Note: the PDK is modified. The flow below ran on ASAP7 with modified .lib files, in which the cells' delays, pin capacitances and power were randomly rescaled. The results are therefore not those of the original ASAP7. The other PDK files (.lef, .gds, wire RC) are unchanged.

File: config.mk
export PLATFORM = asap7
export DESIGN_NAME = fetch_buffer
export DESIGN_NICKNAME = d
export VERILOG_FILES = /design/src/rtl/fetch_pkg.sv /design/src/rtl/fb_ram.sv /design/src/rtl/fetch_buffer.sv
export SDC_FILE = /design/constraint.sdc
export NUM_CORES = 1
export LEC_CHECK = 0
export BC_NLDM_LIB_FILES = /design/modified/asap7sc7p5t_AO_RVT_FF_nldm_211120.lib /design/modified/asap7sc7p5t_INVBUF_RVT_FF_nldm_220122.lib /design/modified/asap7sc7p5t_OA_RVT_FF_nldm_211120.lib /design/modified/asap7sc7p5t_SIMPLE_RVT_FF_nldm_211120.lib /design/modified/asap7sc7p5t_SEQ_RVT_FF_nldm_220123.lib
export BUFFER_PORTS_ARGS = -buffer_cell BUFx2_ASAP7_75t_R
export CORE_MARGIN = 0.5
export CORE_UTILIZATION = 55
export CORNER = BC
export CTS_CLUSTER_SIZE = 20
export DETAILED_ROUTE_END_ITERATION = 6
export PLACE_DENSITY_LB_ADDON = 0.1
export SETUP_SLACK_MARGIN = 10.0
export SLEW_MARGIN = 10
export SYNTH_ARGS = -nofsm -noshare
export SYNTH_HDL_FRONTEND = slang
export SYNTH_SLANG_ARGS = --single-unit
export TNS_END_PERCENT = 100
File: constraint.sdc
# times in ps, capacitances in fF
create_clock -name clk -period 280 [get_ports clk]
set_input_delay 14 -clock clk [delete_from_list [all_inputs] [get_ports clk]]
set_output_delay 14 -clock clk [all_outputs]
set_load 3 [all_outputs]
File: src/rtl/fetch_pkg.sv
// Shared types and constants for the fetch-to-decode instruction buffer.
package fetch_pkg;

    localparam int INSTR_W  = 32;
    localparam int FB_DEPTH = 4;
    localparam int PC_W     = 64;

    typedef struct packed {
        logic [PC_W-1:0]    pc;
        logic [INSTR_W-1:0] instr;
    } fetch_entry_t;

    typedef enum logic [1:0] {
        OCC_EMPTY   = 2'd0,
        OCC_PARTIAL = 2'd1,
        OCC_FULL    = 2'd2
    } occ_state_t;

endpackage

File: src/rtl/fb_ram.sv
// Small register array for the fetch buffer.
// Writes on the rising edge; reads are combinational. There is no reset.
module fb_ram #(
    parameter int DEPTH = 4,
    parameter int WIDTH = 96,
    parameter int AW    = $clog2(DEPTH)
) (
    input  logic             clk,
    input  logic             we,
    input  logic [AW-1:0]    waddr,
    input  logic [WIDTH-1:0] wdata,
    input  logic [AW-1:0]    raddr,
    output logic [WIDTH-1:0] rdata
);

    logic [WIDTH-1:0] mem [DEPTH];

    always_ff @(posedge clk) begin
        if (we) begin
            mem[waddr] <= wdata;
        end
    end

    assign rdata = mem[raddr];

endmodule

File: src/rtl/fetch_buffer.sv
// Circular instruction buffer between fetch and decode, with valid/ready on
// both sides and a branch-redirect flush that discards every buffered entry.
module fetch_buffer
    import fetch_pkg::*;
#(
    parameter int N     = PC_W,
    parameter int DEPTH = FB_DEPTH
) (
    input  logic                     clk,
    input  logic                     reset,
    input  logic                     valid_F,
    input  logic [N-1:0]             pc_F,
    input  logic [INSTR_W-1:0]       instr_F,
    input  logic                     flush_F,
    output logic                     ready_F,
    output logic                     valid_D,
    output logic [N-1:0]             pc_D,
    output logic [INSTR_W-1:0]       instr_D,
    input  logic                     ready_D,
    output logic [$clog2(DEPTH):0]   count
);

    localparam int PW = $clog2(DEPTH);
    localparam int CW = PW + 1;
    localparam int EW = N + INSTR_W;
    localparam logic [CW-1:0] FULL_COUNT = CW'(DEPTH);

    logic [PW-1:0] rd_ptr;
    logic [PW-1:0] wr_ptr;
    logic [CW-1:0] count_q;
    logic [CW-1:0] count_next;
    logic [PW-1:0] rd_ptr_next;
    logic [PW-1:0] wr_ptr_next;
    occ_state_t    occ_state;

    logic          push;
    logic          pop;
    logic [EW-1:0] head_entry;

    // Occupancy is a pure decode of the registered count, so the handshake
    // outputs never depend combinationally on the other side's inputs.
    always_comb begin
        occ_state = OCC_PARTIAL;
        if (count_q == '0) begin
            occ_state = OCC_EMPTY;
        end else if (count_q == FULL_COUNT) begin
            occ_state = OCC_FULL;
        end
    end

    assign ready_F = (occ_state != OCC_FULL);
    assign valid_D = (occ_state != OCC_EMPTY);
    assign push    = valid_F & ready_F & ~flush_F;
    assign pop     = valid_D & ready_D & ~flush_F;

    always_comb begin
        count_next  = count_q;
        rd_ptr_next = rd_ptr;
        wr_ptr_next = wr_ptr;
        if (flush_F) begin
            count_next  = '0;
            rd_ptr_next = '0;
            wr_ptr_next = '0;
        end else begin
            if (push) begin
                wr_ptr_next = wr_ptr + 1'b1;
            end
            if (pop) begin
                rd_ptr_next = rd_ptr + 1'b1;
            end
            case ({push, pop})
                2'b10:   count_next = count_q + 1'b1;
                2'b01:   count_next = count_q - 1'b1;
                default: count_next = count_q;
            endcase
        end
    end

    always_ff @(posedge clk or posedge reset) begin
        if (reset) begin
            count_q <= '0;
            rd_ptr  <= '0;
            wr_ptr  <= '0;
        end else begin
            count_q <= count_next;
            rd_ptr  <= rd_ptr_next;
            wr_ptr  <= wr_ptr_next;
        end
    end

    fb_ram #(
        .DEPTH (DEPTH),
        .WIDTH (EW)
    ) u_ram (
        .clk   (clk),
        .we    (push),
        .waddr (wr_ptr),
        .wdata ({pc_F, instr_F}),
        .raddr (rd_ptr),
        .rdata (head_entry)
    );

    // Storage contents are undefined after reset, so mask the head when empty.
    assign pc_D    = valid_D ? head_entry[EW-1:INSTR_W] : '0;
    assign instr_D = valid_D ? head_entry[INSTR_W-1:0]  : '0;
    assign count   = count_q;

endmodule

File: asap7_excerpts/config.mk
# Some lines of asap7/config.mk
# A value set with ?= is a default, which the design's own settings replace.
export DONT_USE_CELLS          = *x1p*_ASAP7* *xp*_ASAP7*
export DONT_USE_CELLS          += SDF* ICG*
export IO_PLACER_H             ?= M4
export IO_PLACER_V             ?= M5
export PLACE_DENSITY ?= 0.60
export MIN_ROUTING_LAYER       ?= M2
export MIN_CLK_ROUTING_LAYER   ?= M4
export MAX_ROUTING_LAYER       ?= M7
File: asap7_excerpts/tech.lef
# Some lines of asap7/lef/asap7_tech_1x_201209.lef
LAYER M1
  TYPE ROUTING ;
  DIRECTION VERTICAL ;
  PITCH 0.036 ;
  WIDTH 0.018 ;
END M1
LAYER M2
  TYPE ROUTING ;
  DIRECTION HORIZONTAL ;
  WIDTH 0.018 ;
  PITCH 0.045 0.036 ;
END M2
LAYER M3
  TYPE ROUTING ;
  DIRECTION VERTICAL ;
  PITCH 0.036 ;
  WIDTH 0.018 ;
END M3
LAYER M4
  TYPE ROUTING ;
  DIRECTION HORIZONTAL ;
  PITCH 0.048 ;
  WIDTH 0.024 ;
END M4
LAYER M5
  TYPE ROUTING ;
  DIRECTION VERTICAL ;
  PITCH 0.048 ;
  WIDTH 0.024 ;
END M5
LAYER M6
  TYPE ROUTING ;
  DIRECTION HORIZONTAL ;
  PITCH 0.064 ;
  WIDTH 0.032 ;
END M6
LAYER M7
  TYPE ROUTING ;
  DIRECTION VERTICAL ;
  PITCH 0.064 ;
  WIDTH 0.032 ;
  TYPE ROUTING ;
  DIRECTION VERTICAL ;
END M7
# Some lines of asap7/lef/asap7sc7p5t_28_R_1x_220121a.lef
SITE asap7sc7p5t
  CLASS CORE ;
  SIZE 0.054 BY 0.270 ;
END asap7sc7p5t
File: asap7_excerpts/setRC.tcl
# Some lines of asap7/setRC.tcl
# Resistance in kohm and capacitance in fF, per um of wire. Final timing uses extracted values instead.
set_layer_rc -layer M2 -resistance 4.62311E-02 -capacitance 1.84542E-01
set_layer_rc -layer M3 -resistance 3.63251E-02 -capacitance 1.53955E-01
set_layer_rc -layer M4 -resistance 2.03083E-02 -capacitance 1.89434E-01
set_layer_rc -layer M5 -resistance 1.93005E-02 -capacitance 1.71593E-01
set_layer_rc -layer M6 -resistance 1.18619E-02 -capacitance 1.76146E-01
set_layer_rc -layer M7 -resistance 1.25311E-02 -capacitance 1.47030E-01
set_wire_rc -signal -resistance 3.23151E-02 -capacitance 1.73323E-01
set_wire_rc -clock -resistance 5.13971E-02 -capacitance 1.44549E-01
File: asap7_excerpts/modified/cells.lib
/* Modified .lib (not the original ASAP7 values) */
/* An excerpt, not the whole library; the values are the modified ones that the flow read. Cells:
   for some kinds of gate, the type with the most instances after synthesis of the first run. Some
   cells of the worst setup path after synthesis of the first run are included. Delay tables are
   given for some arcs of that path, cut to the rows and columns near its slews and loads. Further
   tables are examples, with their first few index points only. All files have the units and
   conditions of the first. Other cells, attributes and tables are omitted. */
/* /design/modified/asap7sc7p5t_AO_RVT_FF_nldm_211120.lib (modified) */
library (asap7sc7p5t_AO_RVT_FF_nldm_211120) {
  delay_model : table_lookup;
  capacitive_load_unit (1,ff);
  leakage_power_unit : "1pW";
  time_unit : "1ps";
  voltage_unit : "1V";
  nom_voltage : 0.77;
  lu_table_template (delay_template_7x7_x1) {
    variable_1 : input_net_transition;
    variable_2 : total_output_net_capacitance;
  }
  cell (AO21x1_ASAP7_75t_R) {
    area : 0.08748;
    leakage_power () {
      value : 72.9934;
    }
    pin (Y) {
      direction : output;
      function : "(A1 * A2) + (B)";
      timing () {
        related_pin : "A1";
        timing_sense : positive_unate;
        timing_type : combinational;
        cell_rise (delay_template_7x7_x1) {
          index_1 ("10, 20");
          index_2 ("0.72, 1.44, 2.88");
          values ( \
            "15.9499, 18.7012, 23.6146", \
            "17.7052, 20.5068, 25.4726" \
          );
        }
      }
    }
    pin (A1) {
      direction : input;
      capacitance : 0.551807;
      rise_capacitance : 0.551807;
      fall_capacitance : 0.544321;
    }
    pin (A2) {
      direction : input;
      capacitance : 0.564414;
      rise_capacitance : 0.564414;
      fall_capacitance : 0.564261;
    }
    pin (B) {
      direction : input;
      capacitance : 0.564672;
      rise_capacitance : 0.557868;
      fall_capacitance : 0.564672;
    }
  }
}
/* /design/modified/asap7sc7p5t_INVBUF_RVT_FF_nldm_220122.lib (modified) */
library (asap7sc7p5t_INVBUF_RVT_FF_nldm_211120) {
  lu_table_template (delay_template_7x7_x1) {
    variable_1 : input_net_transition;
    variable_2 : total_output_net_capacitance;
  }
  cell (BUFx2_ASAP7_75t_R) {
    area : 0.0729;
    leakage_power () {
      value : 81.7599;
    }
    pin (Y) {
      direction : output;
      function : "A";
    }
    pin (A) {
      direction : input;
      capacitance : 0.577042;
      rise_capacitance : 0.577042;
      fall_capacitance : 0.576706;
    }
  }
  cell (BUFx3_ASAP7_75t_R) {
    area : 0.08748;
    pin (Y) {
      direction : output;
      function : "A";
      timing () {
        related_pin : "A";
        timing_sense : positive_unate;
        timing_type : combinational;
        cell_rise (delay_template_7x7_x1) {
          index_1 ("5, 10, 20, 40");
          index_2 ("2.88, 5.76, 11.52");
          values ( \
            "10.7493, 13.0965, 17.4014", \
            "11.9699, 14.3082, 18.6069", \
            "14.171, 16.5195, 20.7834", \
            "17.1141, 19.489, 23.8277" \
          );
        }
      }
    }
    pin (A) {
      direction : input;
      capacitance : 0.693513;
      rise_capacitance : 0.693366;
      fall_capacitance : 0.693513;
    }
  }
  cell (INVx1_ASAP7_75t_R) {
    area : 0.04374;
    leakage_power () {
      value : 27.7238;
    }
    pin (Y) {
      direction : output;
      function : "!A";
    }
    pin (A) {
      direction : input;
      capacitance : 0.670042;
      rise_capacitance : 0.670004;
      fall_capacitance : 0.670042;
    }
  }
  cell (INVx2_ASAP7_75t_R) {
    area : 0.05832;
    pin (Y) {
      direction : output;
      function : "!A";
      timing () {
        related_pin : "A";
        timing_sense : negative_unate;
        timing_type : combinational;
        cell_rise (delay_template_7x7_x1) {
          index_1 ("20, 40");
          index_2 ("5.76, 11.52");
          values ( \
            "12.8295, 19.0098", \
            "17.1397, 24.5782" \
          );
        }
      }
    }
    pin (A) {
      direction : input;
      capacitance : 1.29404;
      rise_capacitance : 1.2931;
      fall_capacitance : 1.29404;
    }
  }
}
/* /design/modified/asap7sc7p5t_OA_RVT_FF_nldm_211120.lib (modified) */
library (asap7sc7p5t_OA_RVT_FF_nldm_211120) {
  lu_table_template (delay_template_7x7_x1) {
    variable_1 : input_net_transition;
    variable_2 : total_output_net_capacitance;
  }
  power_lut_template (power_template_7x7_x1) {
    variable_1 : input_transition_time;
    variable_2 : total_output_net_capacitance;
  }
  cell (OA21x2_ASAP7_75t_R) {
    area : 0.10206;
    leakage_power () {
      value : 153.911;
    }
    pin (Y) {
      direction : output;
      function : "(A1 * B) + (A2 * B)";
      internal_power () {
        related_pin : "B";
        when : "(!A1 * A2)";
        rise_power (power_template_7x7_x1) {
          index_1 ("5, 10");
          index_2 ("1.44, 2.88");
          values ( \
            "0.190146, 0.198946", \
            "0.184979, 0.193195" \
          );
        }
      }
    }
    pin (A1) {
      direction : input;
      capacitance : 0.742028;
      rise_capacitance : 0.732144;
      fall_capacitance : 0.742028;
    }
    pin (A2) {
      direction : input;
      capacitance : 0.778188;
      rise_capacitance : 0.778188;
      fall_capacitance : 0.778105;
    }
    pin (B) {
      direction : input;
      capacitance : 0.763585;
      rise_capacitance : 0.763585;
      fall_capacitance : 0.755102;
    }
  }
  cell (OA31x2_ASAP7_75t_R) {
    area : 0.2187;
    pin (Y) {
      direction : output;
      function : "(A1 * B1) + (A2 * B1) + (A3 * B1)";
      timing () {
        related_pin : "A3";
        timing_sense : positive_unate;
        timing_type : combinational;
        cell_rise (delay_template_7x7_x1) {
          index_1 ("10, 20, 40, 80");
          index_2 ("2.88, 5.76");
          values ( \
            "21.2259, 25.5447", \
            "23.89, 28.1992", \
            "28.0856, 32.5259", \
            "33.872, 38.2958" \
          );
        }
      }
    }
    pin (A1) {
      direction : input;
      capacitance : 1.17223;
      rise_capacitance : 1.15048;
      fall_capacitance : 1.17223;
    }
    pin (A2) {
      direction : input;
      capacitance : 1.1774;
      rise_capacitance : 1.1583;
      fall_capacitance : 1.1774;
    }
    pin (A3) {
      direction : input;
      capacitance : 1.39043;
      rise_capacitance : 1.39043;
      fall_capacitance : 1.38852;
    }
    pin (B1) {
      direction : input;
      capacitance : 0.667397;
      rise_capacitance : 0.667397;
      fall_capacitance : 0.658368;
    }
  }
}
/* /design/modified/asap7sc7p5t_SIMPLE_RVT_FF_nldm_211120.lib (modified) */
library (asap7sc7p5t_SIMPLE_RVT_FF_nldm_250407) {
  lu_table_template (delay_template_7x7) {
    variable_1 : input_net_transition;
    variable_2 : total_output_net_capacitance;
  }
  power_lut_template (power_template_7x7) {
    variable_1 : input_transition_time;
    variable_2 : total_output_net_capacitance;
  }
  cell (AND3x1_ASAP7_75t_R) {
    area : 0.08748;
    cell_leakage_power : 53.5203;
    leakage_power () {
      value : 53.5203;
    }
    pin (Y) {
      direction : output;
      function : "(A * B * C)";
      timing () {
        related_pin : "A";
        timing_sense : positive_unate;
        timing_type : combinational;
        cell_rise (delay_template_7x7) {
          index_1 ("5, 10, 20");
          index_2 ("0.72, 1.44");
          values ( \
            "12.0258, 13.9803", \
            "12.9845, 14.9281", \
            "14.8849, 16.8388" \
          );
        }
      }
    }
    pin (A) {
      direction : input;
      capacitance : 0.757854;
      rise_capacitance : 0.75681;
      fall_capacitance : 0.757854;
    }
    pin (B) {
      direction : input;
      capacitance : 0.710439;
      rise_capacitance : 0.710439;
      fall_capacitance : 0.69748;
    }
    pin (C) {
      direction : input;
      capacitance : 0.748684;
      rise_capacitance : 0.748684;
      fall_capacitance : 0.734834;
    }
  }
  cell (NAND2x1_ASAP7_75t_R) {
    area : 0.08748;
    cell_leakage_power : 70.8321;
    leakage_power () {
      value : 70.8321;
    }
    pin (Y) {
      direction : output;
      function : "(!A) + (!B)";
      timing () {
        related_pin : "A";
        timing_sense : negative_unate;
        timing_type : combinational;
        cell_rise (delay_template_7x7) {
          index_1 ("5, 10");
          index_2 ("0.72, 1.44");
          values ( \
            "6.1264, 7.70819", \
            "7.42124, 9.01248" \
          );
        }
      }
    }
    pin (A) {
      direction : input;
      capacitance : 0.938713;
      rise_capacitance : 0.938713;
      fall_capacitance : 0.90942;
    }
    pin (B) {
      direction : input;
      capacitance : 0.940078;
      rise_capacitance : 0.938678;
      fall_capacitance : 0.940078;
    }
  }
  cell (NOR2x2_ASAP7_75t_R) {
    area : 0.1458;
    cell_leakage_power : 126.613;
    leakage_power () {
      value : 126.613;
    }
    pin (Y) {
      direction : output;
      function : "(!A * !B)";
      timing () {
        related_pin : "A";
        timing_sense : negative_unate;
        timing_type : combinational;
        cell_rise (delay_template_7x7) {
          index_1 ("5, 10, 20");
          index_2 ("1.44, 2.88, 5.76");
          values ( \
            "4.98568, 6.39327, 9.14172", \
            "5.86299, 7.31956, 10.0847", \
            "6.99586, 8.73817, 11.8069" \
          );
        }
      }
    }
    pin (A) {
      direction : input;
      capacitance : 2.82514;
      rise_capacitance : 2.73197;
      fall_capacitance : 2.82514;
    }
    pin (B) {
      direction : input;
      capacitance : 2.98362;
      rise_capacitance : 2.98362;
      fall_capacitance : 2.97796;
    }
  }
  cell (OR3x1_ASAP7_75t_R) {
    area : 0.08748;
    cell_leakage_power : 70.6225;
    leakage_power () {
      value : 70.6225;
    }
    pin (Y) {
      direction : output;
      function : "(A) + (B) + (C)";
      timing () {
        related_pin : "A";
        timing_sense : positive_unate;
        timing_type : combinational;
        cell_rise (delay_template_7x7) {
          index_1 ("5, 10, 20");
          index_2 ("0.72, 1.44, 2.88");
          values ( \
            "12.9812, 15.6859, 20.7555", \
            "14.8099, 17.518, 22.5974", \
            "17.3077, 20.0548, 25.2037" \
          );
        }
      }
      internal_power () {
        related_pin : "C";
        rise_power (power_template_7x7) {
          index_1 ("5, 10");
          index_2 ("0.72, 1.44, 2.88");
          values ( \
            "0.468092, 0.48341, 0.495983", \
            "0.456439, 0.46862, 0.483047" \
          );
        }
      }
    }
    pin (A) {
      direction : input;
      capacitance : 0.673306;
      rise_capacitance : 0.673306;
      fall_capacitance : 0.672041;
    }
    pin (B) {
      direction : input;
      capacitance : 0.631583;
      rise_capacitance : 0.619504;
      fall_capacitance : 0.631583;
    }
    pin (C) {
      direction : input;
      capacitance : 0.665656;
      rise_capacitance : 0.652158;
      fall_capacitance : 0.665656;
    }
  }
  cell (TIEHIx1_ASAP7_75t_R) {
    area : 0.04374;
    cell_leakage_power : 0.994573;
    leakage_power () {
      value : 0.994573;
    }
    pin (H) {
      direction : output;
      function : "1";
    }
  }
  cell (XNOR2x2_ASAP7_75t_R) {
    area : 0.16038;
    cell_leakage_power : 126.579;
    leakage_power () {
      value : 126.579;
    }
    pin (Y) {
      direction : output;
      function : "(A * B) + (!A * !B)";
      timing () {
        related_pin : "A";
        timing_sense : non_unate;
        timing_type : combinational;
        cell_rise (delay_template_7x7) {
          index_1 ("5, 10");
          index_2 ("1.44, 2.88");
          values ( \
            "14.7221, 16.3319", \
            "15.5424, 17.1561" \
          );
        }
      }
    }
    pin (A) {
      direction : input;
      capacitance : 1.37444;
      rise_capacitance : 1.3663;
      fall_capacitance : 1.37444;
    }
    pin (B) {
      direction : input;
      capacitance : 1.28821;
      rise_capacitance : 1.28821;
      fall_capacitance : 1.16614;
    }
  }
}
/* /design/modified/asap7sc7p5t_SEQ_RVT_FF_nldm_220123.lib (modified) */
library (asap7sc7p5t_SEQ_RVT_FF_nldm_220123) {
  lu_table_template (delay_template_7x7) {
    variable_1 : input_net_transition;
    variable_2 : total_output_net_capacitance;
  }
  power_lut_template (passive_power_template_7x1) {
    variable_1 : input_transition_time;
  }
  cell (DFFASRHQNx1_ASAP7_75t_R) {
    area : 0.37908;
    pin (QN) {
      direction : output;
      function : "IQN";
      timing () {
        related_pin : "CLK";
        timing_sense : non_unate;
        timing_type : rising_edge;
        cell_fall (delay_template_7x7) {
          index_1 ("5, 10");
          index_2 ("2.88, 5.76, 11.52");
          values ( \
            "50.4971, 60.9011, 77.6798", \
            "52.1581, 62.5589, 79.3369" \
          );
        }
      }
    }
    pin (CLK) {
      direction : input;
      capacitance : 0.568562;
      rise_capacitance : 0.568562;
      fall_capacitance : 0.568343;
    }
    pin (D) {
      direction : input;
      capacitance : 0.704475;
      rise_capacitance : 0.704475;
      fall_capacitance : 0.701177;
    }
    pin (RESETN) {
      direction : input;
      capacitance : 0.907287;
      rise_capacitance : 0.907287;
      fall_capacitance : 0.904342;
    }
    pin (SETN) {
      direction : input;
      capacitance : 1.31584;
      rise_capacitance : 1.31318;
      fall_capacitance : 1.31584;
    }
    ff (IQN,IQNN) {
      clear : "!SETN";
      clocked_on : "CLK";
      next_state : "!D";
      preset : "!RESETN";
    }
  }
  cell (DFFHQNx1_ASAP7_75t_R) {
    area : 0.2916;
    leakage_power () {
      value : 126.586;
    }
    pin (QN) {
      direction : output;
      function : "IQN";
    }
    pin (CLK) {
      direction : input;
      capacitance : 0.589871;
      rise_capacitance : 0.584717;
      fall_capacitance : 0.589871;
      internal_power () {
        when : "(!D * !QN)";
        fall_power (passive_power_template_7x1) {
          index_1 ("5, 10");
          values ( \
            "0.598549, 0.593718" \
          );
        }
      }
    }
    pin (D) {
      direction : input;
      capacitance : 0.702125;
      rise_capacitance : 0.702125;
      fall_capacitance : 0.699759;
    }
    ff (IQN,IQNN) {
      clocked_on : "CLK";
      next_state : "!D";
    }
  }
}
(results with the modified .lib)
* Yosys cells after proc, flatten, opt, wreduce, memory -nomap -nowiden *
Memories as Yosys holds them, arrays and structs flattened.
Cells that the tools add are included.

storage, ports and cells
  bits in writable memories = 384
  memories kept = 1
  output and inout port bits = 101
  bits in registers = 7

operators by class
  bitwise logic cells = 5
  reduce and logical (&&, ||, !) cells = 5
  $add $sub $neg = 4
  muxes and demuxes = 12
  eq/ne operators = 4

memory list
  memory     words  width  rd ports  clocked after Yosys merged registers in  wr ports  line          RTL
  u_ram.mem  4      96     1         0                                        1         fb_ram.sv:16  logic [WIDTH-1:0] mem [DEPTH];

operators with widths
  cell                                                 number
  two-way mux 64 bit                                   1
  two-way mux 32 bit                                   1
  two-way mux 2 bit                                    6
  one-hot mux 3 bit (2 select lines)                   1
  nonzero test 2 bit                                   3
  adder 2 x 1 -> 2 bit, second input constant          2
  AND 1 bit                                            4
  adder 3 x 1 -> 3 bit, second input constant          1
  equality test 3 bit, second input constant           1
  logical NOT 3 bit                                    1
  two-way mux 3 bit                                    1
  nonzero test 3 bit                                   1
  subtractor 3 x 1 -> 3 bit, second input constant     1
  equality test 2 x 1 -> 1 bit, second input constant  1
  equality test 2 bit, second input constant           1
  two-way mux 1 bit                                    2
  inequality test 2 bit, second input constant         1
  inverter 1 bit                                       1

* Depth between registers and ports, before layout *
Gate-level depths: netlist of the first run.

  word-level depth = 9
  gate-level depth with buffers = 7
  mapped depth without buffers = 4

* By module *
Synthesis of the first run repeated with hierarchy kept, for this count alone.

unflattened totals
  cell total of the unflattened synthesis = 2283
  area, all modules = 276.204 um^2

modules (own cells, without submodules)
  module        area an instance (um^2)  seq. area each (um^2)  times used  cells an instance
  fb_ram        259.932                  111.974                1           2127
  fetch_buffer  16.271                   2.654                  1           156

* Worst setup path after synthesis of the first run *
Ideal clock, no wire load.

  kind = flip-flop to flip-flop
  start = register count_q[0], in the netlist count[0]
  end = memory u_ram.mem[0][60]
  cell stages (with the launch flop) = 7
  setup time = 16.2 ps
  slack = 95.8 ps
  arrival time = 167.9 ps
  path through = DFFASRHQNx1 > INVx2 > OA31x2 > BUFx3 > BUFx3 > AO21x1 > OA21x2

on the way
  longest elaborated chain between the ends = 8

ends and longest elaborated chain
  element                                      line                RTL
  start: declaration                           fetch_buffer.sv:30  logic [CW-1:0] count_q;
  start signal: assignment                     fetch_buffer.sv:85  count_q <= count_next;
  equality test 3 bit                          fetch_buffer.sv:46  end else if (count_q == FULL_COUNT) begin
  two-way mux 2 bit                            fetch_buffer.sv:46
  two-way mux 2 bit (*)                        fetch_buffer.sv:44  if (count_q == '0) begin
  inequality test 2 bit (*)                    fetch_buffer.sv:51  assign ready_F = (occ_state != OCC_FULL);
  AND 1 bit (*) (2 in series)                  fetch_buffer.sv:53  assign push = valid_F & ready_F & ~flush_F;
  two-way mux 1 bit (*)                        fb_ram.sv:19        if (we) begin
  two-way mux 1 bit (implied by the code) (*)  fb_ram.sv:20        mem[waddr] <= wdata;
  end: declaration                             fb_ram.sv:16

Mark *: on every way between the ends. The rest lies on a longest branch, timed or not.

* Worst setup path after layout of the first run *
  start = register rd_ptr[0]
  end = output instr_D[17]

on the way
  longest elaborated chain between the ends = 2

ends and longest elaborated chain
  element                   line                 RTL
  start: declaration        fetch_buffer.sv:28   logic [PW-1:0] rd_ptr;
  start signal: assignment  fetch_buffer.sv:86   rd_ptr <= rd_ptr_next;
  memory read (4 x 96 bit)  n/a
  two-way mux 32 bit        fetch_buffer.sv:105  assign instr_D = valid_D ? head_entry[INSTR_W-1:0] : '0;
  end: declaration          fetch_buffer.sv:18   output logic [INSTR_W-1:0] instr_D,

No other way between the ends.

* The excerpt's cells in the synthesized netlist of the first run *
instances and area
  cell              number  total area (um^2)
  INVx1             390     17.059
  DFFHQNx1          384     111.974
  OA21x2            290     29.597
  OR3x1             201     17.583
  NAND2x1           196     17.146
  AO21x1            194     16.971
  BUFx2             132     9.623
  AND3x1            103     9.010
  BUFx3             42      3.674
  DFFASRHQNx1       7       2.654
  INVx2             3       0.175
  NOR2x2            2       0.292
  OA31x2            1       0.219
  XNOR2x2           1       0.160
  TIEHIx1           1       0.044
  other types (13)  329     40.314
  total             2276    276.495

* Worst setup path after synthesis of the first run, arc by arc *
Ideal clock, no wire load.

launch
  kind = flip-flop to flip-flop
  clock arrival at the launching flip-flop = 0.0 ps

arcs
  cell         timing arc  edge in and out  slew at the input (ps)  fanout  output load (fF)  cell delay (ps)  output arrival (ps)
  DFFASRHQNx1  CLK to QN   rise to fall     0.0                     6       4.96              56.4             56.4
  INVx2        A to Y      fall to rise     39.6                    6       7.01              18.7             75.0
  OA31x2       A3 to Y     rise to rise     23.7                    6       4.14              26.6             101.6
  BUFx3        A to Y      rise to rise     16.7                    10      6.12              16.1             117.6
  BUFx3        A to Y      rise to rise     12.6                    10      9.59              17.7             135.4
  AO21x1       A1 to Y     rise to rise     18.0                    1       0.76              17.5             152.9
  OA21x2       B to Y      rise to rise     10.0                    1       0.70              15.0             167.9

end of the path
  arrival time = 167.9 ps
  required time = 263.8 ps
  slack = 95.8 ps

(results with the modified .lib)
==> reports/results.ini, run 1 <==
[status]
status=finished clean

[synth]
synth_flop_cell=DFFHQNx1
synthAdderAreaFrac=0
netlist_top_cells_area=DFFHQNx1, OA21x2, OA211x2, OR3x1, NAND2x1
ys.warnings.count=1
synth-seq-area-share=0.415
syn_inst=2276
synth_top_area_share=0.405
synth_xor_area_frac=0.00116
syn_area_um2=276
syn_avg_cell_area_um2=0.121
synthArstFlopShare=0.0179
synth-seq-cells=391
synth_simple_gate_area_frac=0.161
yosysUniqueCellTypes=28
synth_comb_area_leader=compound AO/OA/AOI/OAI gates
yosysTopAreaCell=DFFHQNx1
synth_compound_area_frac=0.294

[clocking]
clkLatencyLatePin_ps=57
numCtsBuffers=23
cts_root_buf=BUFx8
clk_path_buf_depth=3
clk_pin_slew_ps=20
htree_levels=1
clkSinkCount=391
tritoncts=done

[timing]
finClkSkew_ps=6.01
setup_slack_ps=1.72
setup-tns-final_ps=0
hold_slack_ps=1.80
maxSlewViolCount=0
tightest_slew_ps=233
timing.slew.headroom=0.273
fmax_mhz=3590
finalSetupViolCount=0
timing.final.hold_violations=0
rsz0062_at_grt=no
finalCritPeriodShare=0.994
fin_crit_ps=278

[critical_path]
critPathArrivalTime_ps=264
start_kind=register
critPathSlowestCell=DFFASRHQNx1
crit_path_end_kind=primary output
critPathBufInv=3
crit_family=buffers and inverters
slowest_delay_ps=42
crit_fanout=93
cp.required_ps=266
crit_path_cell_trace=BUFx3 > BUFx24 > NAND2x1 > OA211x2 > OA21x2 > BUFx2
path_class=register to primary output

[power]
p_per_area_nw_per_um2=21800
power_switching_w=0.00219
seqPwrFrac=0.428
p_leak_nw=189
comb_power_share=0.330
clkPwrFrac=0.242
p_int_w=0.00481
ir_worst_vdd_uv=7840
switching_share=0.312

[route]
detail-route-antenna-nets=0
vias=21700
routed_via_density=7.42
dr.pass1.iters=5
first_iter_violations=358
drt-wirelength-per-cell_um=2.20
drc_errors=0
postRouteWirelength_um=6440

[layout]
syn_to_final_growth_pct=16.1
final.fill_count=2684
drive_gt1_frac=0.429
n_antenna_cell=0
final_area_um2=321
layout.nets=2853

[floorplanning]
rows=82
die_area_um2=549
pin_count=202
start_util=0.559
die_h_um=23.4
core_um2=495
die_w_um=23.4

[hold_path]
hold_path.class=primary input to register

[global_route]
grt_pass1_vias=20200
grt_max_degree=98
grt_usage=0.139
grt_pass1_wl_um=10100
grt_overflow=0

[placed_design]
dp_hpwl_um=3580
gp_congestion=0.550
pre_cts_ws_ps=42.1
placed_cell_area_um2=284
port_buffers=201

[flow_run]
maxCapViolCount=0

-- tightest hold or removal path: cells and delay by family --
family	cells	cell delay, ps
simple gates	1	8
compound gates	1	14
buf+inv	4	39
-- state kept, by name, indices dropped and copies added, names as in the netlist --
signal / cells
count: 3
u_ram.mem: 384
rd_ptr: 2
wr_ptr: 2
-- final cells by class --
type | instances | area, µm² | share of cell area
Clock buffer | 28 | 7.39 | 0.0230
Clock inverter | 2 | 0.146 | 0.000454
Inverter | 395 | 17.5 | 0.0544
Multi-Input combinational cell | 1287 | 126 | 0.394
Sequential cell | 391 | 115 | 0.357
Tap cell | 164 | 4.78 | 0.0149
Tie cell | 7 | 0.306 | 0.000954
Timing Repair Buffer | 647 | 50.0 | 0.156
-- final timing paths --
check / startpoint / to / slack, ps / cells after the start
worst max-delay path: rd_ptr[0]$_DFFE_PP0P_ / instr_D[17] / 2 / 6
worst min-delay path: pc_F[58] / u_ram.mem[0][90]$_DFFE_PP_ / 2 / 6
worst max register to register: count[1]$_DFFE_PP0P_ / u_ram.mem[1][94]$_DFFE_PP_ / 13 / 7
worst min register to register: u_ram.mem[3][83]$_DFFE_PP_ / u_ram.mem[3][83]$_DFFE_PP_ / 46 / 2
max in group asynchronous: reset / wr_ptr[0]$_DFFE_PP0P_ / 251 / 8
min in group asynchronous: reset / rd_ptr[0]$_DFFE_PP0P_ / 10 / 8
-- metal layers --
layer / GRT usage / routed length (µm)
M2: 0.342 / 2460
M5: 0.0208 / 130
M4: 0.0225 / 702
M7: 0 / 0
M6: 0 / 0
M3: 0.287 / 3150
-- power by group through the flow --
stage / Sequential, W / Combinational (W) / Clock (W)
3_3_place_gp: 0.00304 / 0.00196 / 0
6_report: 0.00300 / 0.00231 / 0.00169
2_1_floorplan: 0.00301 / 0.00175 / 0
3_5_place_dp: 0.00305 / 0.00198 / 0
5_1_grt: 0.00303 / 0.00242 / 0.00176
4_1_cts: 0.00300 / 0.00229 / 0.00170
-- placed cells by master, fill, tap and decap left out, types with 24 or more instances in the layout --
| cell | synthesis | routed |
|---|---|---|
| BUFx6f | 10 | 24 |
| AND3x1 | 103 | 101 |
| OA21x2 | 290 | 290 |
| OA211x2 | 193 | 193 |
| NAND2x1 | 196 | 192 |
| AOI21x1 | 97 | 97 |
| DFFHQNx1 | 384 | 384 |
| AO21x1 | 194 | 194 |
| BUFx2 | 132 | 601 |
| OR3x1 | 201 | 199 |
| INVx1 | 390 | 388 |
-- cell families after synthesis --
| family | Yosys count |
|---|---|
| AO/OA/AOI/OAI | 779 |
| XOR/XNOR | 2 |
| buffers and inverters | 597 |
| flip-flops | 391 |
| other | 1 |
| AND/OR/NAND/NOR | 506 |
-- stage by stage --
stage / total power, W / utilization / std cells
finish: 0.00700 / 0.648 / 2921
global placement: 0.00500 / 0.573 / 2487
detailed placement: 0.00503 / 0.573 / 2487
floorplan: 0.00476 / - / 2282
global route: 0.00721 / 0.648 / 2921
CTS: 0.00699 / 0.647 / 2916
-- cells in the mapped netlist, types with 11 or more instances --
master and count:
INVx1 390, DFFHQNx1 384, OA21x2 290, OR3x1 201
NAND2x1 196, AO21x1 194, OA211x2 193, BUFx2 132
AND3x1 103, AOI21x1 97, BUFx3 42, BUFx12f 11
-- timing repair --
item,CTS,global route
hold endpoints to repair,398,0
pin swaps,0,0
setup buffers,1,5
gates cloned,0,0
setup endpoints to repair,45,48
gates resized for setup,0,4
hold buffers,398,0
Power figures use the tool's default switching activity.
==> inputs of run 2 (changes only) <==
--- a/config.mk
+++ b/config.mk
@@ -12,8 +12,9 @@
 export CORNER = BC
 export CTS_CLUSTER_SIZE = 20
 export DETAILED_ROUTE_END_ITERATION = 6
-export PLACE_DENSITY_LB_ADDON = 0.1
+export PLACE_DENSITY = 0.78
 export SETUP_SLACK_MARGIN = 10.0
+export SKIP_LAST_GASP = 1
 export SLEW_MARGIN = 10
 export SYNTH_ARGS = -nofsm -noshare
 export SYNTH_HDL_FRONTEND = slang
(results with the modified .lib)
==> reports/results.ini, run 2 (synthesis results as in run 1) <==
[critical_path]
crit_path_cell_trace=BUFx6f > BUFx6f > NAND2x1 > OA211x2 > OA21x2 > BUFx2
critPathSlowestCell=DFFASRHQNx1
rr_startpoint=count[1]$_DFFE_PP0P_
r2r_slack_ps=4  ; -9 ps
crit_fanout=93  ; unchanged
cp.required_ps=266  ; about the same
path_class=register to primary output
reg2reg_depth=6  ; -1
regToRegEndpoint=u_ram.mem[1][20]$_DFFE_PP_
crit_path_end_kind=primary output
slowest_delay_ps=46  ; +4 ps
cpMostUsedCell=BUFx6f
start_kind=register
critPathArrivalTime_ps=284  ; +20 ps

[global_route]
grt_pass1_wl_um=9970  ; -1.5%
grt_overflow=0  ; unchanged
grt_max_degree=111  ; +13%
grt_usage=0.136  ; -0.00285
grt_pass1_vias=20300  ; +0.61%
grtUsagem2=0.313  ; -0.0292
busiest_layer=M2
grt_use_m3=0.297  ; +0.00982
use_m4=0.0241  ; +0.00154

[floorplanning]
rows=82  ; unchanged
pin_count=202  ; unchanged
die_h_um=23.4  ; unchanged
die_w_um=23.4  ; unchanged
start_util=0.559  ; unchanged
core_um2=495  ; unchanged
die_area_um2=549  ; unchanged

[timing]
finClkSkew_ps=6.93  ; +0.919 ps
setup_slack_ps=-18.2  ; -20.0 ps
timing.slew.headroom=0.347  ; +0.0742
fin_crit_ps=298  ; +20.0 ps
tightest_slew_ps=209  ; -23.7 ps
timing.final.hold_violations=0  ; unchanged
maxSlewViolCount=0  ; unchanged
fmax_mhz=3350  ; -6.7%
finalCritPeriodShare=1.07  ; +0.0713
rsz0062_at_grt=no
finalSetupViolCount=21  ; +21
setup-tns-final_ps=-177  ; -177 ps

[route]
dr_wl_m3_um=3250  ; +3.3%
routed_via_density=7.51  ; +1.2%
first_iter_violations=448  ; +25%
wl_m2_um=2270  ; -7.5%
postRouteWirelength_um=6350  ; -1.4%
detail-route-antenna-nets=0  ; unchanged
vias=22000  ; +1.3%
drt-wirelength-per-cell_um=2.17  ; -1.4%
dr.pass1.iters=4  ; -1
drc_errors=0  ; unchanged
wl_m4_um=691  ; -1.6%

[layout]
top_register=u_ram.mem
final_cell_mix=BUFx2, INVx1, DFFHQNx1
final_area_um2=321  ; about the same
final.fill_count=2489  ; -7.3%
n_antenna_cell=0  ; unchanged
multi_input_area_um2=126  ; +0.11%
drive_gt1_frac=0.431  ; +0.00150
largest_reg_flops=384  ; unchanged
utilization=0.649  ; about the same
layout.nets=2855  ; +0.070%
regArea_um2=115  ; unchanged
syn_to_final_growth_pct=16.1  ; about the same
final_common_cell=BUFx2

[status]
violations=setup timing
status=finished, violations left

[placed_design]
dp_hpwl_um=3560  ; -0.73%
pre_cts_ws_ps=50.7  ; +8.64 ps
port_buffers=201  ; unchanged
placed_cell_area_um2=284  ; about the same
gp_congestion=0.541  ; -1.7%

[hold_path]
holdPathStages=4  ; -2
hold_path.class=primary input to register
min_to=wr_ptr[0]$_DFFE_PP0P_
min_from=valid_F

[clocking]
clkSinkCount=391  ; unchanged
clk_pin_slew_ps=16  ; -3 ps
clk_path_buf_depth=3  ; unchanged
htree_levels=1  ; unchanged
clkLatencyLatePin_ps=57  ; about the same
numCtsBuffers=23  ; unchanged
tritoncts=done
cts_root_buf=BUFx8

[flow_run]
maxCapViolCount=0  ; unchanged

[power]
p_per_area_nw_per_um2=21800  ; +0.16%
p_leak_nw=188  ; -0.22%
total_power_w=0.00701  ; +0.19%
ir_worst_vdd_uv=8500  ; +8.3%

run 2: cell types whose count changed in the layout (fill, tap and decap cells not counted), sizes merged:
cell,delta
BUF,+3
INV,-1
run 2: how the worst max path moves through the flow:
stage	startpoint	endpoint	slack (ps)
after floorplan	count[0]$_DFFE_PP0P_	u_ram.mem[0][60]$_DFFE_PP_	96
after global placement	count[1]$_DFFE_PP0P_	u_ram.mem[1][18]$_DFFE_PP_	53
after detailed placement	count[1]$_DFFE_PP0P_	u_ram.mem[1][18]$_DFFE_PP_	51
after CTS	rd_ptr[1]$_DFFE_PP0P_	instr_D[19]	18
after global routing	rd_ptr[0]$_DFFE_PP0P_	pc_D[51]	7
final	rd_ptr[0]$_DFFE_PP0P_	pc_D[51]	-18
run 2: final cells by class:
cell class,instances,area share
multi-input cells,1287,0.394
flip-flops and latches,391,0.357
repair buffers,649,0.155
inverters,395,0.0544
clock buffers,29,0.0233
well taps,164,0.0149
tie cells,7,0.000954
clock inverters,1,0.000318
run 2: power by group:
group          total (W)  internal (W)  switching [W]
sequential       0.00300       0.00263       0.000377
clock            0.00170      0.000915       0.000783
combinational    0.00231       0.00128        0.00103
run 2: layer usage:
metal,part of all wire,vias up
M5,0.021,0
M4,0.11,151
M6,0,0
M1,-,8464
M3,0.51,1455
M7,0,-
M2,0.36,11900
run 2: timing repair:
action / CTS / global route
hold buffers: 395 / 1
setup buffers: 0 / 6
endpoints found under the hold margin: 398 / 2
gates resized for setup: 0 / 10
setup endpoints to repair: 0 / 35
run 2: worst max-delay path: cells and delay by family (launching register included):
| kind | cells | cell delay, ps |
|---|---|---|
| simple gates | 1 | 28 |
| flops | 1 | 46 |
| compound gates | 2 | 39 |
| buf+inv | 3 | 49 |
run 2: metrics by stage:
| stage | std cells | hold slack, ps |
|---|---|---|
| floorplan | 2282 | 10.0 |
| global route | 2923 | -0.0565 |
| global placement | 2491 | 20.9 |
| finish | 2923 | 1.97 |
| CTS | 2916 | 0.0943 |
| detailed placement | 2491 | 20.2 |
==> inputs of run 3 (changes only) <==
--- a/config.mk
+++ b/config.mk
@@ -8,11 +8,11 @@
 export BC_NLDM_LIB_FILES = /design/modified/asap7sc7p5t_AO_RVT_FF_nldm_211120.lib /design/modified/asap7sc7p5t_INVBUF_RVT_FF_nldm_220122.lib /design/modified/asap7sc7p5t_OA_RVT_FF_nldm_211120.lib /design/modified/asap7sc7p5t_SIMPLE_RVT_FF_nldm_211120.lib /design/modified/asap7sc7p5t_SEQ_RVT_FF_nldm_220123.lib
 export BUFFER_PORTS_ARGS = -buffer_cell BUFx2_ASAP7_75t_R
 export CORE_MARGIN = 0.5
-export CORE_UTILIZATION = 55
+export CORE_UTILIZATION = 54
 export CORNER = BC
 export CTS_CLUSTER_SIZE = 20
 export DETAILED_ROUTE_END_ITERATION = 6
-export PLACE_DENSITY = 0.78
+export PLACE_DENSITY = 0.79
 export SETUP_SLACK_MARGIN = 10.0
 export SKIP_LAST_GASP = 1
 export SLEW_MARGIN = 10
==> constraint.sdc (replaced) <==
# times in ps, capacitances in fF
create_clock -name clk -period 265 [get_ports clk]
set_input_delay 13.25 -clock clk [delete_from_list [all_inputs] [get_ports clk]]
set_output_delay 13.25 -clock clk [all_outputs]
set_load 3 [all_outputs]
(results with the modified .lib)
==> reports/results.ini, run 3 (synthesis results as in run 1) <==
[status]
status=finished, violations left
violations=setup timing

[timing]
fmax_mhz=3310
finalCritPeriodShare=1.14
setup-tns-final_ps=-1274  ; -1097 ps
fin_crit_ps=302
timing.final.hold_violations=0  ; unchanged
finalSetupViolCount=69  ; +230%
setup_slack_ps=-37.2  ; -19.0 ps
finClkSkew_ps=5.97  ; -0.964 ps
timing.slew.headroom=0.124  ; -0.223
maxSlewViolCount=0  ; unchanged
tightest_slew_ps=280  ; +71.3 ps

[route]
wl_m2_um=2320  ; +2.0%
dr_wl_m3_um=3250  ; -0.12%
drc_errors=0  ; unchanged
dr.pass1.iters=4  ; unchanged
first_iter_violations=513  ; +15%
wl_m4_um=733  ; +6.1%
vias=21900  ; -0.27%
routed_via_density=7.43  ; -1.1%
detail-route-antenna-nets=0  ; unchanged
routed.top_layer=M7
postRouteWirelength_um=6480  ; +2.0%
drt-wirelength-per-cell_um=2.20  ; +1.2%

[critical_path]
crit_path_end_kind=register
cp.required_ps=315  ; +49 ps
start_kind=register
crit_path_cell_trace=OR3x2 > BUFx6f > OR3x1 > OA21x2
crit_family=simple AND/OR/NAND/NOR gates
r2r_slack_ps=-37  ; -41 ps
critPathSlowestCell=DFFASRHQNx1
slowest_delay_ps=60  ; +14 ps
critPathArrivalTime_ps=352  ; +68 ps
crit_fanout=96  ; +3.2%
path_class=register to register
critPathBufInv=1  ; -2

[clocking]
tritoncts=done
htree_levels=1  ; unchanged
cts_root_buf=BUFx8
numCtsBuffers=23  ; unchanged
clk_path_buf_depth=3  ; unchanged
clkSinkCount=391  ; unchanged
clkLatencyLatePin_ps=56  ; about the same
clk_pin_slew_ps=17  ; about the same

[power]
ir_worst_vdd_uv=11200  ; +32%
total_power_w=0.00753  ; +7.4%
p_leak_nw=200  ; +6.1%
p_per_area_nw_per_um2=22900  ; +4.9%

[hold_path]
hold_path.class=primary input to register

[placed_design]
gp_congestion=0.548  ; +1.3%
pre_cts_ws_ps=33.6  ; -17.1 ps
dp_cells=2495  ; +0.16%
dp_hpwl_um=3510  ; -1.3%
port_buffers=201  ; unchanged

[layout]
final.fill_count=2515  ; +1.0%
n_antenna_cell=0  ; unchanged
utilization=0.650  ; +0.00104
top_register=u_ram.mem
final_cell_mix=BUFx2, INVx1, DFFHQNx1
layout.nets=2877  ; +0.77%
syn_to_final_growth_pct=18.9
drive_gt1_frac=0.453  ; +0.0223
largest_reg_flops=384  ; unchanged
instances_no_fill=2948  ; +0.86%
final_common_cell=BUFx2

[floorplanning]
core_um2=506  ; +2.2%
die_h_um=23.6  ; +0.88%
rows=83  ; +1.2%
die_w_um=23.6  ; +0.88%
pin_count=202  ; unchanged
die_area_um2=558  ; +1.8%
start_util=0.547  ; -0.0120

[global_route]
grt_usage=0.134  ; -0.00204
grt_pass1_wl_um=9920  ; -0.43%
grt_pass1_vias=20200  ; -0.30%
grt_overflow=0  ; unchanged
grt_max_degree=97  ; -13%

[flow_run]
maxCapViolCount=0  ; unchanged

run 3: cell count changes in the layout (fill, tap and decap cells not counted), sizes merged:
cell / delta
BUF: +23
run 3: report_power, final:
group | switching [W] | total, W | internal (W) | leakage, nW
combinational | 0.00111 | 0.00253 | 0.00142 | 142
clock | 0.000824 | 0.00180 | 0.000977 | 7.04
sequential | 0.000428 | 0.00320 | 0.00278 | 50.2
total | 0.00236 | 0.00753 | 0.00517 | 200
run 3: final timing paths:
check,from,end,cells past startpoint
min in group asynchronous,reset,rd_ptr[0]$_DFFE_PP0P_,8
hold reg to reg,u_ram.mem[3][64]$_DFFE_PP_,u_ram.mem[3][64]$_DFFE_PP_,2
hold / removal,instr_F[9],u_ram.mem[0][9]$_DFFE_PP_,6
setup / recovery,wr_ptr[1]$_DFFE_PP0P_,u_ram.mem[3][27]$_DFFE_PP_,4
max in group asynchronous,reset,rd_ptr[1]$_DFFE_PP0P_,8
setup reg to reg,wr_ptr[1]$_DFFE_PP0P_,u_ram.mem[3][27]$_DFFE_PP_,4
run 3: repair_timing:
action,4_1_cts,5_1_grt
pin swaps,5,44
gates resized for setup,18,71
cloned,1,8
hold buffers,397,1
endpoints found under the setup margin,76,83
setup buffers,4,11
hold endpoints to repair,398,1
run 3: layout make-up:
class / instances / area [µm²] / area share
Tap cell: 166 / 4.84 / 0.0147
Clock buffer: 30 / 7.58 / 0.0231
Multi-Input combinational cell: 1287 / 129 / 0.394
Tie cell: 7 / 0.306 / 0.000932
Clock inverter: 1 / 0.0875 / 0.000266
Timing Repair Buffer: 671 / 54.4 / 0.166
Inverter: 395 / 17.5 / 0.0532
Sequential cell: 391 / 115 / 0.349
run 3: stage by stage:
stage               hold WS [ps]  cell area [µm²]
floorplan                   9.25              277
global placement            19.9              284
detailed placement          19.7              284
CTS                         1.15              322
global route                1.04              329
finish                      3.41              329
run 3: layer usage:
layer  vias to the layer above  track usage
M7                           -            0
M6                           2            0
M5                           2       0.0236
M4                         191       0.0209
M3                        1540        0.284
M2                       11700        0.318
M1                        8509            -
run 3: worst register-to-register path: stages (launching register included):
cell	delay (ps)
DFFASRHQNx1	60
OR3x2	50
BUFx6f	22
OR3x1	149
OA21x2	15
